===== config.mk =====
export PLATFORM = asap7
export DESIGN_NAME = flag_gen
export DESIGN_NICKNAME = d
export VERILOG_FILES = /design/src/rtl/flag_gen.sv
export SDC_FILE = /design/constraint.sdc
export NUM_CORES = 1
export LEC_CHECK = 0
export BUFFER_PORTS_ARGS = -buffer_cell BUFx4_ASAP7_75t_R
export CAP_MARGIN = 20
export CORE_UTILIZATION = 46
export CORNER = TC
export CTS_CLUSTER_DIAMETER = 30
export DETAILED_ROUTE_END_ITERATION = 7
export GPL_ROUTABILITY_DRIVEN = 0
export HOLD_SLACK_MARGIN = 2.0
export MAX_ROUTING_LAYER = M5
export PLACE_DENSITY = 0.9
export SYNTH_ARGS = -nofsm -noshare
export SYNTH_HDL_FRONTEND = slang
export SYNTH_SLANG_ARGS = --single-unit

===== constraint.sdc =====
# times in ps, capacitances in fF
create_clock -name clk -period 330 [get_ports clk]
set_input_delay 99 -clock clk [delete_from_list [all_inputs] [get_ports clk]]
set_output_delay 99 -clock clk [all_outputs]
set_load 5 [all_outputs]

===== src/rtl/flag_gen.sv =====
`default_nettype none
// ============================================================================
//  Module   : flag_gen
//  Purpose  : Condition-flag producer. Derives Z/N/V from the EX-stage ALU
//             result, holds one pending (MEM-stage) update that is forwarded
//             to branch logic, commits it to the architectural flag register,
//             and keeps a shadow stack for interrupt save/restore.
//  Revision : 1.0  initial release
// ============================================================================
module flag_gen #(
  parameter int DATA_W  = 32,
  parameter int DEPTH   = 4,
  parameter int DEPTH_W = $clog2(DEPTH + 1)
) (
  input  logic               clk,
  input  logic               rst_n,
  input  logic               ex_valid,
  input  logic               ex_set_flags,
  input  logic [1:0]         ex_op,
  input  logic [DATA_W-1:0]  ex_a,
  input  logic [DATA_W-1:0]  ex_b,
  input  logic [DATA_W-1:0]  ex_result,
  input  logic               stall,
  input  logic               flush,
  input  logic               save_flags,
  input  logic               restore_flags,
  output logic               flag_z,
  output logic               flag_n,
  output logic               flag_v,
  output logic [2:0]         arch_flags,
  output logic [DEPTH_W-1:0] stack_depth,
  output logic               stack_err
);

  localparam logic [1:0] OP_ADD   = 2'b00;
  localparam logic [1:0] OP_SUB   = 2'b01;
  localparam logic [1:0] OP_LOGIC = 2'b10;
  localparam logic [1:0] OP_NONE  = 2'b11;

  localparam int                 MSB       = DATA_W - 1;
  localparam logic [DEPTH_W-1:0] DEPTH_MAX = DEPTH_W'(DEPTH);

  // EX-stage flag candidates
  logic       ex_z;
  logic       ex_n;
  logic       ex_v;
  logic       cap;

  // Pending (MEM-stage) update and committed flags
  logic       pend_valid;
  logic [2:0] pend;
  logic [2:0] arch_q;
  logic [2:0] fwd;

  // Shadow stack
  logic [2:0]         stack_mem [DEPTH];
  logic [DEPTH_W-1:0] depth_q;
  logic [2:0]         stack_top;
  logic               stack_full;
  logic               stack_empty;
  logic               save_only;
  logic               restore_only;
  logic               do_push;
  logic               do_pop;
  logic               err_next;
  logic               err_q;

  // Only the sign bits of the operands participate in overflow detection.
  logic unused_ok;
  assign unused_ok = ^{ex_a[MSB-1:0], ex_b[MSB-1:0]};

  // Combinational Z/N/V from the EX result; SUB overflow uses the raw B sign.
  always_comb begin
    ex_z = (ex_result == '0);
    ex_n = ex_result[MSB];
    ex_v = 1'b0;
    case (ex_op)
      OP_ADD:   ex_v = (ex_a[MSB] == ex_b[MSB]) & (ex_result[MSB] != ex_a[MSB]);
      OP_SUB:   ex_v = (ex_a[MSB] != ex_b[MSB]) & (ex_result[MSB] != ex_a[MSB]);
      OP_LOGIC: ex_v = 1'b0;
      default:  ex_v = 1'b0;
    endcase
  end

  // Any restore request (legal or not) blocks the EX capture that cycle.
  assign cap = ex_valid & ex_set_flags & (ex_op != OP_NONE)
             & ~stall & ~flush & ~restore_flags;

  // Branch logic sees the youngest flags: pending if present, else committed.
  assign fwd = pend_valid ? pend : arch_q;

  // Stack operation decode; a simultaneous save/restore is treated as illegal.
  assign stack_full   = (depth_q == DEPTH_MAX);
  assign stack_empty  = (depth_q == '0);
  assign save_only    = save_flags & ~restore_flags;
  assign restore_only = restore_flags & ~save_flags;
  assign do_push      = save_only & ~stack_full;
  assign do_pop       = restore_only & ~stack_empty;
  assign err_next     = (save_flags & restore_flags)
                      | (save_only & stack_full)
                      | (restore_only & stack_empty);

  // Top-of-stack read as a mux on depth, avoiding an oversized array index.
  always_comb begin
    stack_top = 3'b000;
    for (int i = 0; i < DEPTH; i++) begin
      if (depth_q == DEPTH_W'(i + 1)) begin
        stack_top = stack_mem[i];
      end
    end
  end

  // Pending stage: loads on capture, otherwise empties (its value commits).
  always_ff @(posedge clk or negedge rst_n) begin
    if (!rst_n) begin
      pend_valid <= 1'b0;
      pend       <= 3'b000;
    end else begin
      pend_valid <= cap;
      if (cap) begin
        pend <= {ex_z, ex_n, ex_v};
      end
    end
  end

  // Architectural flags: a successful restore overrides the pending commit.
  always_ff @(posedge clk or negedge rst_n) begin
    if (!rst_n) begin
      arch_q <= 3'b000;
    end else if (do_pop) begin
      arch_q <= stack_top;
    end else if (pend_valid) begin
      arch_q <= pend;
    end
  end

  // Stack storage: a push writes the forwarded view into the next free slot.
  always_ff @(posedge clk or negedge rst_n) begin
    if (!rst_n) begin
      for (int i = 0; i < DEPTH; i++) begin
        stack_mem[i] <= 3'b000;
      end
    end else if (do_push) begin
      for (int i = 0; i < DEPTH; i++) begin
        if (depth_q == DEPTH_W'(i)) begin
          stack_mem[i] <= fwd;
        end
      end
    end
  end

  // Stack occupancy counter.
  always_ff @(posedge clk or negedge rst_n) begin
    if (!rst_n) begin
      depth_q <= '0;
    end else if (do_push) begin
      depth_q <= depth_q + 1'b1;
    end else if (do_pop) begin
      depth_q <= depth_q - 1'b1;
    end
  end

  // Registered one-cycle error pulse for illegal stack requests.
  always_ff @(posedge clk or negedge rst_n) begin
    if (!rst_n) begin
      err_q <= 1'b0;
    end else begin
      err_q <= err_next;
    end
  end

  assign flag_z      = fwd[2];
  assign flag_n      = fwd[1];
  assign flag_v      = fwd[0];
  assign arch_flags  = arch_q;
  assign stack_depth = depth_q;
  assign stack_err   = err_q;

endmodule
`default_nettype wire

Word-level counts from Yosys, hierarchy flattened. Index checks and enable logic that the tools add are counted. Widths: inputs -> output; s select.

Register bits: 23. Word-level logic and storage cells: 59.

Add/subtract/negate cells: 2. Equality and inequality tests: 9. Multiplexer cells: 9. Bitwise gates (word level): 22. Reduce and logical (&&, ||, !) cells: 8.

Operator list (number): $logic_not 32->1 (1); $mux 3 (8); $and 1x1->1 (14); $reduce_and 2->1 (4); $eq 3x2->1 const B (2); $not 1->1 (6); $add 3x1->3 const B (1); $eq 3x1->1 const B (1); $eq 3x3->1 const B (1); $logic_not 3->1 (1); $sub 3x1->3 const B (1); $eq 2x1->1 const B (1); $logic_not 2->1 (1); $ne 1x1->1 (2); $ne 2x2->1 const B (1); $or 1x1->1 (2); $pmux 1 s2 (1); $reduce_bool 2->1 (1); $eq 1x1->1 (1).

Depth between registers and ports, before layout. Gate-level depths: netlist of run 1.

Depth in word-level cells: 6. Depth in mapped cells: 6.

Worst setup path after synthesis of run 1. Ideal clock, no wire load.

Kind: input to register. From: in ex_result[4]. To: reg pend[2]. Arrival time: 231.9 ps. Required time: 306.8 ps. Path slack: 74.9 ps. Cell stages on the path: 4. Cell sequence: OR4x1 OR5x1 OR4x1 AOI21x1.

Longest elaborated chain between the ends: 1.

Ends and longest elaborated chain: start: declaration (line 22) `input logic [DATA_W-1:0] ex_result,`; $logic_not 32->1 (line 74) `ex_z = (ex_result == '0);`; end signal: assignment (line 121) `pend <= {ex_z, ex_n, ex_v};`; end: declaration (line 51) `logic [2:0] pend;`.

No other way between the ends. A chain may end at the register's enable or synchronous reset.

Worst setup path in the final report of run 1.
From: reg pend_valid. To: out flag_n.

Longest elaborated chain between the ends: 1.

Ends and longest elaborated chain: start: declaration (line 50) `logic pend_valid;`; start signal: assignment (line 119) `pend_valid <= cap;`; $mux 3; end: declaration (line 28) `output logic flag_n,`.

No other way between the ends.

==> reports/metrics.csv, run 1 <==
metric;value;unit
die_x;8.78;µm
maxCapViolations;0;
wire_per_inst;1.61;µm
hpwl;358;µm
p_leak;20.4;nW
fin_skew;5.50;ps
fmax;3130;MHz
detailroute.via_count;1701;
synth-compound-area-share;0.196;
maxSlewViolCount;0;
synth_seq_cells;23;
rrSetupSlack;71;ps
synthXorXnorAreaFrac;0.0227;
start_util;0.484;
syn_area_per_cell;0.138;µm²
fp.dieH;8.78;µm
fin_crit_sh;0.968;
cts_buffers;3;
io_pins;116;
drt_iter0_drc;56;
final_hold_viol_count;0;
use_m2;0.143;
netlist_top_cells_area;DFFASRHQNx1 (41%), NAND2x1 (8.3%), OA21x2 (6.8%);
power;0.000445;W
ant_nets;0;
core-area;43.7;µm²
final_cell_mix;BUFx4 (50), DFFASRHQNx1 (23), TIEHIx1 (23);
finalSetupTns;0;ps
grt-busiest-layer;M2;
ys.warnings.count;1;
min_path_type;input pin to asynchronous set/reset pin;
holdBufCountCts;0;
worst-path-buf-inv;1;
critPathKind;flop to output port;
rsz0062_at_grt;no;
synth_comb_area_leader;simple AND/OR/NAND/NOR gates;
synth.distinct_cells;30;
drive_above_1_share;0.424;
cp.required;231;ps
p_comb_frac;0.547;
n_antenna_cell;0;
cts_tree;done;
critPathMaxFanout;6;
powerDensity;15500;nW/µm²
switching_share;0.380;
grt_use_m3;0.141;
p_int;0.000276;W
critical-path-max-stage-delay;88;ps
clock-sinks;23;
grt_usage;0.0924;
avgViaCountPerCell;6.25;
maxSlewHeadroom;0.744;
r2r_start;stack_depth[0];
synth.top_cell.area_share;0.412;
grt_overflow_total;0;
root_buffer;BUFx2;
grt_pass1_vias;1620;
drc_errors;0;
synth_seq_area_share;0.412;
htree_levels;1;
clkPwrFrac;0.107;
drt_first_pass_iters;2;
yosysTopAreaCell;DFFASRHQNx1;
dieArea;77.1;µm²
outcome;complete, no violations;
seq_power_share;0.346;
r2r.worst_path.cells;5;
rows;24;
finalSetupViolCount;0;
nets;331;
crit_arrival;220;ps
layout_commonest_cell;BUFx4;
io_buffers;53;
crit_path_start_kind;flop;
grt_max_degree;24;
p_sw;0.000169;W
critPathTopFamily;flip-flops;
crit_chain;NAND2x1 -> OA21x2 -> BUFx4f;
peakVddDrop;3530;µV
synth_fa_ha_area_frac;0;
cp_slowest_cell;DFFASRHQNx1;
tightest_slew;81.8;ps
syn_to_final_growth;35.4;%
drt_wl_total;438;µm
rr_endpoint;stack_mem[11];
netlist_area;21.2;µm²
grt.m4_usage;0.0193;
cts_buffer_depth;2;
grt_first_pass_wirelength;712;µm
synth_cells;153;
worstSkewPairLatency;50;ps
crit_path_end_kind;output port;
path_clk_slew;41;ps
layout_min_cycle_time;319;ps
yosys.area_share.simple;0.269;
## sequential cells by signal, indices dropped and copies added, names as in the netlist
name         cells
stack_depth      3
pend             3
arch_flags       3
stack_mem       12
stack_err        1
pend_valid       1
## cells in the mapped netlist
cell,n
INVx1,14
OA21x2,14
AND2x2,1
AO21x1,6
AOI211x1,1
NAND2x1,20
OR3x1,11
BUFx8,1
OR4x2,1
NOR2x1,4
DFFASRHQNx1,23
BUFx2,7
OA211x2,3
AOI21x1,4
XOR2x2,1
AND4x1,2
OR2x2,1
OR5x1,7
OA22x2,3
INVx3,1
INVx2,2
OA31x2,3
AND3x1,5
OR4x1,7
BUFx6f,1
BUFx3,5
NAND3x1,1
TIEHIx1,1
AO32x1,1
XNOR2x2,2
## worst reg2reg max path: cells and delay by family (launching register included)
| family | cells | stage delay (ps) |
|---|---|---|
| buffers and inverters | 1 | 40 |
| AOI/OAI and AO/OA | 1 | 24 |
| DFF | 1 | 89 |
| and+or+nand+nor | 3 | 94 |
## metrics by stage
stage | cells | setup slack, ps | hold WS [ps] | instance area [µm²] | utilization
final | 272 | 10.7 | 48.6 | 28.6 | 0.655
after global routing | 272 | 0.588 | 46.2 | 28.6 | 0.655
after CTS | 270 | 0.0679 | 50.3 | 28.4 | 0.650
after detailed placement | 266 | 39.6 | 70.3 | 28.0 | 0.640
after global placement | 266 | 43.5 | 69.9 | 28.0 | 0.640
after floorplan | 175 | 74.9 | 68.2 | 22.1 | -
## worst max-delay path by stage
stage	cells after the start	to	slack, ps	from
floorplan	4	pend[2]	75	ex_result[4]
global placement	5	pend[2]	44	ex_result[4]
detailed placement	5	pend[2]	40	ex_result[4]
CTS	3	flag_n	0.07	pend_valid
global route	3	flag_z	0.6	pend_valid
finish	3	flag_n	11	pend_valid
## final cells by class
cell class | instances | area (µm²)
tie cells | 23 | 1.01
multi-input cells | 98 | 10.3
flip-flops and latches | 23 | 8.72
well taps | 48 | 1.40
clock buffers | 4 | 0.423
inverters | 17 | 0.802
fillers | 226 | 15.1
repair buffers | 59 | 5.98
## kinds of logic (layout without fill, tap and decap cells)
group	count (synthesis)	in the layout
XOR/XNOR	3	3
flip-flops	23	23
buffers and inverters	31	80
AND/OR/NAND/NOR	60	60
AO/OA/AOI/OAI	35	35
other	1	23
## per-layer routing
metal  vias to the layer above  wire, µm  part of all wire
M7                           -         0                 0
M6                           0         0                 0
M5                           0        48              0.11
M4                          63        34             0.078
M3                         116       213              0.49
M2                         872       140              0.32
M1                         650         -                 -
## power by group through the flow
stage / logic [W] / clock network (W) / registers, W
2_1_floorplan: 0.000191 / 0 / 0.000151
5_1_grt: 0.000253 / 0.0000502 / 0.000156
6_report: 0.000243 / 0.0000475 / 0.000154
4_1_cts: 0.000237 / 0.0000474 / 0.000154
3_5_place_dp: 0.000236 / 0 / 0.000157
3_3_place_gp: 0.000235 / 0 / 0.000157
## what timing repair did
action | in CTS | in global routing
endpoints found under the setup margin | 0 | 3
resized for setup | 0 | 3
setup buffers | 0 | 2
No activity file was read; power rests on OpenSTA's default activity.
==> run 2: changes to the inputs <==
--- a/config.mk
+++ b/config.mk
@@ -5,16 +5,17 @@
 export SDC_FILE = /design/constraint.sdc
 export NUM_CORES = 1
 export LEC_CHECK = 0
+export ABC_AREA = 1
 export BUFFER_PORTS_ARGS = -buffer_cell BUFx4_ASAP7_75t_R
 export CAP_MARGIN = 20
-export CORE_UTILIZATION = 46
+export CORE_UTILIZATION = 49
 export CORNER = TC
 export CTS_CLUSTER_DIAMETER = 30
 export DETAILED_ROUTE_END_ITERATION = 7
 export GPL_ROUTABILITY_DRIVEN = 0
 export HOLD_SLACK_MARGIN = 2.0
 export MAX_ROUTING_LAYER = M5
-export PLACE_DENSITY = 0.9
+export PLACE_DENSITY = 0.91
 export SYNTH_ARGS = -nofsm -noshare
 export SYNTH_HDL_FRONTEND = slang
 export SYNTH_SLANG_ARGS = --single-unit
==> run 2 against run 1 <==
  * Flip-flop and latch count is the same
  * Global-route usage shrank 0.29 points
  * Combinational power increased by 26%
  * First-iteration DRC count decreased by 13%
  * Synthesized cell count up 33%
  * Design area grew 16%
  * Wire length increased by 1.6%
==> reports/metrics.csv, run 2 <==
metric;value;unit;change
synth_cells;203;;+33%
peakVddDrop;3860;µV;+9.2%
nets;389;;+18%
wire_per_inst;1.33;µm;-17%
final_hold_viol_count;0;;unchanged
async_flop_share;1.00;;unchanged
clock-sinks;23;;unchanged
root_buffer;BUFx2;;
fillers;271;;+20%
worst-path-buf-inv;1;;unchanged
maxSlewHeadroom;0.789;;+0.0451
cts_tree;done;;
io_buffers;53;;unchanged
tightest_slew;67.4;ps;-14.4 ps
fin_crit_sh;0.972;;+0.00473
cts_buffer_depth;2;;unchanged
outcome;complete, no violations;;
crit_path_start_kind;flop;;
fmax;3120;MHz;-0.49%
crit_arrival;222;ps;+2 ps
r2r.worst_path.cells;5;;unchanged
netlist_area;25.5;µm²;+20%
syn_area_per_cell;0.125;µm²;-9.3%
synth_seq_cells;23;;unchanged
maxSlewViolCount;0;;unchanged
stdcell_area;33.4;µm²;+16%
netlist_top_cells_area;DFFASRHQNx1 (34%), NAND2x1 (15%), NOR2x1 (12%);;
worstSkewPairLatency;50;ps;about the same
dieArea;84.8;µm²;+9.9%
critical-path-max-stage-delay;90;ps;+2 ps
grt_pass1_vias;1803;;+11%
yosysTopAreaCell;DFFASRHQNx1;;
rr_endpoint;stack_depth[0];;
synth.top_cell.area_share;0.342;;-0.0696
grt_overflow_total;0;;unchanged
layout_commonest_cell;BUFx4;;
p_leak;22.7;nW;+11%
drt_wl_total;445;µm;+1.6%
synth_seq_area_share;0.342;;-0.0696
seq_power_share;0.285;;-0.061
drt_first_pass_iters;3;;+1
powerDensity;14800;nW/µm²;-4.5%
p_comb_frac;0.620;;+0.073
rows;26;;+8.3%
grt_first_pass_wirelength;766;µm;+7.6%
synth.distinct_cells;21;;-30%
drc_errors;0;;unchanged
synth.most_common_cell;NAND2x1;;
crit_start;pend_valid;;
core-area;50.0;µm²;+14%
grt_max_degree;24;;unchanged
hpwl;393;µm;+9.9%
io_pins;116;;unchanged
critPathMaxFanout;6;;unchanged
n_antenna_cell;0;;unchanged
min_path_type;input pin to asynchronous set/reset pin;;
fp.dieH;9.21;µm;+4.9%
ys.warnings.count;1;;unchanged
critPathKind;flop to output port;;
drive_above_1_share;0.294;;-0.130
clkPwrFrac;0.095;;-0.012
fin_skew;7.09;ps;+1.59 ps
drt_iter0_drc;49;;-13%
rrSetupSlack;89;ps;+19 ps
regMostFlops;stack_mem;;
detailroute.via_count;1870;;+9.9%
r2r_start;stack_depth[0];;
ant_nets;0;;unchanged
p_int;0.000264;W;-4.3%
synthFlopType;DFFASRHQNx1;;
switching_share;0.467;;+0.0865
crit_path_end_kind;output port;;
yosys-top-cells-count;NAND2x1 (44), NOR2x1 (35), INVx1 (27), DFFASRHQNx1 (23), OAI21x1 (19);;
htree_levels;1;;unchanged
cp_slowest_cell;DFFASRHQNx1;;
critPathTopFamily;flip-flops;;
start_util;0.509;;+0.0251
post_cts_resized;0;;unchanged
crit_chain;NAND2x1 -> OAI21x1 -> BUFx4;;
maxCapViolations;0;;unchanged
postPlaceCellArea;32.5;µm²;+16%
finalSetupTns;0;ps;unchanged
grt_usage;0.0895;;-0.00287
finalSetupViolCount;0;;unchanged
cts_buffers;3;;unchanged
avgViaCountPerCell;5.60;;-10%
largest_reg_flops;12;;unchanged
rsz0062_at_grt;no;;
path_clk_slew;43;ps;+2 ps
die_x;9.21;µm;+4.9%
cp.required;231;ps;about the same
syn_to_final_growth;31.0;%;
layout_min_cycle_time;321;ps;+1.56 ps
p_sw;0.000231;W;+37%
final_cell_mix;BUFx4 (53), NAND2x1 (44), NOR2x1 (35);;
## run 2: logic make-up after synthesis
logic type | synth area share
AO/OA/AOI/OAI | 0.145
XOR/XNOR | 0.00630
AND/OR/NAND/NOR | 0.407
buffers and inverters | 0.0979
flip-flops | 0.342
other | 0.00172
## run 2: worst register-to-register path, stage by stage (launching register included)
cell	delay [ps]
DFFASRHQNx1	69
BUFx3	33
NAND2x2	20
OAI21x1	37
OAI21x1	32
XOR2x2	40
## run 2: through the flow
stage	hold WS [ps]	power [W]	utilization	std cells	worst slack [ps]
floorplan	69.9	0.000395	-	225	91.4
global placement	72.3	0.000442	0.649	325	51.1
detailed placement	72.6	0.000447	0.649	325	49.3
CTS	50.4	0.000491	0.658	329	3.42
global route	45.6	0.000514	0.667	334	1.58
finish	47.2	0.000495	0.667	334	9.14
## run 2: power by group through the flow
| stage | Sequential [W] | Combinational [W] | Clock (W) |
|---|---|---|---|
| 6_report | 0.000141 | 0.000307 | 0.0000470 |
| 3_3_place_gp | 0.000155 | 0.000287 | 0 |
| 4_1_cts | 0.000153 | 0.000291 | 0.0000469 |
| 3_5_place_dp | 0.000156 | 0.000291 | 0 |
| 2_1_floorplan | 0.000143 | 0.000252 | 0 |
| 5_1_grt | 0.000143 | 0.000322 | 0.0000501 |
## run 2: cell type report
type	count	area [µm²]	share of cell area
multi-input combinational	140	14.2	0.426
sequential	23	8.72	0.261
timing repair buffer	59	5.93	0.178
inverter	33	1.56	0.0468
tap	52	1.52	0.0455
tie	23	1.01	0.0302
clock buffer	4	0.423	0.0127
## run 2: worst max-delay path by stage
stage                     endpoint  slack [ps]  depth (start not counted)
floorplan           stack_depth[0]          91                          5
global placement      stack_mem[9]          51                          5
detailed placement   stack_mem[10]          49                          5
CTS                         flag_z           3                          3
global route                flag_v           2                          3
finish                      flag_v           9                          3
## run 2: repair_timing
action                                  in CTS  in global routing
setup buffers                                0                  5
hold buffers                                 0                  0
endpoints found under the setup margin       0                  5
## run 2: metal layers
layer / routed length [µm] / up-vias / track usage
M1: - / 751 / -
M2: 149 / 961 / 0.136
M3: 217 / 99 / 0.138
M4: 25 / 59 / 0.0190
M5: 52 / 0 / 0.0447
M6: 0 / 0 / -
M7: 0 / - / -
==> run 3: changes to the inputs <==
--- a/config.mk
+++ b/config.mk
@@ -8,14 +8,15 @@
 export ABC_AREA = 1
 export BUFFER_PORTS_ARGS = -buffer_cell BUFx4_ASAP7_75t_R
 export CAP_MARGIN = 20
-export CORE_UTILIZATION = 49
+export CORE_UTILIZATION = 51
 export CORNER = TC
+export CTS_BUF_LIST = BUFx8_ASAP7_75t_R
 export CTS_CLUSTER_DIAMETER = 30
 export DETAILED_ROUTE_END_ITERATION = 7
 export GPL_ROUTABILITY_DRIVEN = 0
 export HOLD_SLACK_MARGIN = 2.0
 export MAX_ROUTING_LAYER = M5
-export PLACE_DENSITY = 0.91
+export PLACE_DENSITY = 0.94
 export SYNTH_ARGS = -nofsm -noshare
 export SYNTH_HDL_FRONTEND = slang
 export SYNTH_SLANG_ARGS = --single-unit
==> run 3 against run 2 <==
  * First-iteration DRC count is 16% lower
  * Utilization is 3.0 points higher
  * Sequential power is 12% higher
  * Combinational power is 6.8% lower
  * Count of clock-buffer cells in the layout is 1 lower
  * Design area is 1.0% lower
  * Critical path depth is 1 lower
  * Power is 1.6% higher
  * Critical path type unchanged
==> reports/metrics.csv, run 3 (synthesis results as in run 2) <==
metric;value;unit;change
clock-sinks;23;;unchanged
grt_pass1_vias;1883;;+4.4%
fin_ws;11.5;ps;+2.40 ps
largest_reg_flops;12;;unchanged
maxSlewHeadroom;0.673;;-0.116
drc_errors;0;;unchanged
layout_commonest_cell;BUFx4;;
rsz0062_at_grt;no;;
critPathMaxFanout;8;;+2
io_buffers;53;;unchanged
final_util;0.697;;+0.0303
crit_chain;INVx2 -> BUFx4;;
avgViaCountPerCell;5.54;;-1.0%
detailroute.via_count;1812;;-3.1%
fmax;3140;MHz;+0.76%
fp.dieH;9.07;µm;-1.5%
worstSkewPairLatency;46;ps;-5 ps
finalSetupViolCount;0;;unchanged
nets;384;;-1.3%
core-area;47.4;µm²;-5.3%
maxCapViolations;0;;unchanged
peakVddDrop;3960;µV;+2.7%
final_hold_viol_count;0;;unchanged
grt_usage;0.0964;;+0.00688
cts_buffers;3;;unchanged
io_pins;116;;unchanged
post-cts-setup-buffers;0;;unchanged
drt_first_pass_iters;3;;unchanged
outcome;complete, no violations;;
syn_to_final_growth;29.7;%;
min_path_type;input pin to asynchronous set/reset pin;;
final_cell_mix;BUFx4 (53), NAND2x1 (44), NOR2x1 (35);;
n_antenna_cell;0;;unchanged
holdBufCountCts;0;;unchanged
grt_first_pass_wirelength;767;µm;+0.13%
hpwl;399;µm;+1.3%
regMostFlops;stack_mem;;
start_util;0.537;;+0.0285
drt_iter0_drc;41;;-16%
maxSlewViolCount;0;;unchanged
fin_skew;1.80;ps;-5.29 ps
critical-path-max-stage-delay;98;ps;+7 ps
cp.required;231;ps;about the same
path_clk_slew;16;ps;-26 ps
grt_max_degree;24;;unchanged
layout_min_cycle_time;318;ps;-2.40 ps
powerDensity;15200;nW/µm²;+2.6%
cts_tree;done;;
critPathTopFamily;flip-flops;;
cp_slowest_cell;DFFASRHQNx1;;
p_leak;22.1;nW;-2.5%
die_x;9.07;µm;-1.5%
cts_buffer_depth;2;;unchanged
critPathKind;flop to output port;;
ant_nets;0;;unchanged
worst-path-buf-inv;2;;+1
grt_overflow_total;0;;unchanged
drive_above_1_share;0.282;;-0.0127
fin_crit_sh;0.965;;-0.00729
rows;25;;-3.8%
tightest_slew;105;ps;+37.1 ps
crit_arrival;219;ps;-2 ps
finalSetupTns;0;ps;unchanged
dieArea;82.2;µm²;-3.1%
drt_wl_total;463;µm;+4.0%
htree_levels;1;;unchanged
pre_cts_slack;49.3;ps;+0.0171 ps
wire_per_inst;1.42;µm;+6.3%
crit_path_start_kind;flop;;
root_buffer;BUFx8;;
post_cts_resized;0;;unchanged
whs;59.7;ps;+12.5 ps
crit_path_end_kind;output port;;
## run 3: cell type report
cell class / instances / area (µm²)
fillers: 240 / 14.4
flip-flops and latches: 23 / 8.72
tie cells: 23 / 1.01
well taps: 50 / 1.46
inverters: 33 / 1.56
repair buffers: 54 / 5.50
multi-input cells: 140 / 14.2
clock inverters: 1 / 0.0583
clock buffers: 3 / 0.525
## run 3: routing by layer
metal,GRT usage,vias to the layer above,routed length (µm)
M4,0.0202,60,41
M3,0.159,114,224
M6,-,0,0
M5,0.0438,0,60
M1,-,741,-
M2,0.138,897,136
M7,-,-,0
## run 3: path summary, 6_finish.rpt
path | start | endpoint | slack [ps] | depth (start not counted)
max | stack_depth[2] | stack_depth[2] | 12 | 2
min | rst_n | stack_depth[1] | 60 | 1
max reg2reg | stack_depth[1] | stack_depth[0] | 65 | 4
min reg2reg | stack_mem[8] | stack_mem[8] | 72 | 2
max in group asynchronous | rst_n | arch_flags[0] | 254 | 1
min in group clk | stack_mem[8] | stack_mem[8] | 72 | 2
## run 3: where the power goes
group          total [W]  internal [W]  switching, W
registers       0.000158      0.000127     0.0000311
logic           0.000286      0.000111      0.000175
clock network  0.0000580     0.0000318     0.0000262
## run 3: through the flow
step / std cells / instance area (µm²) / power, W
after floorplan: 225 / 26.4 / 0.000395
after global placement: 323 / 32.4 / 0.000441
after detailed placement: 323 / 32.4 / 0.000446
after CTS: 327 / 33.0 / 0.000504
after global routing: 327 / 33.0 / 0.000520
final: 327 / 33.0 / 0.000503
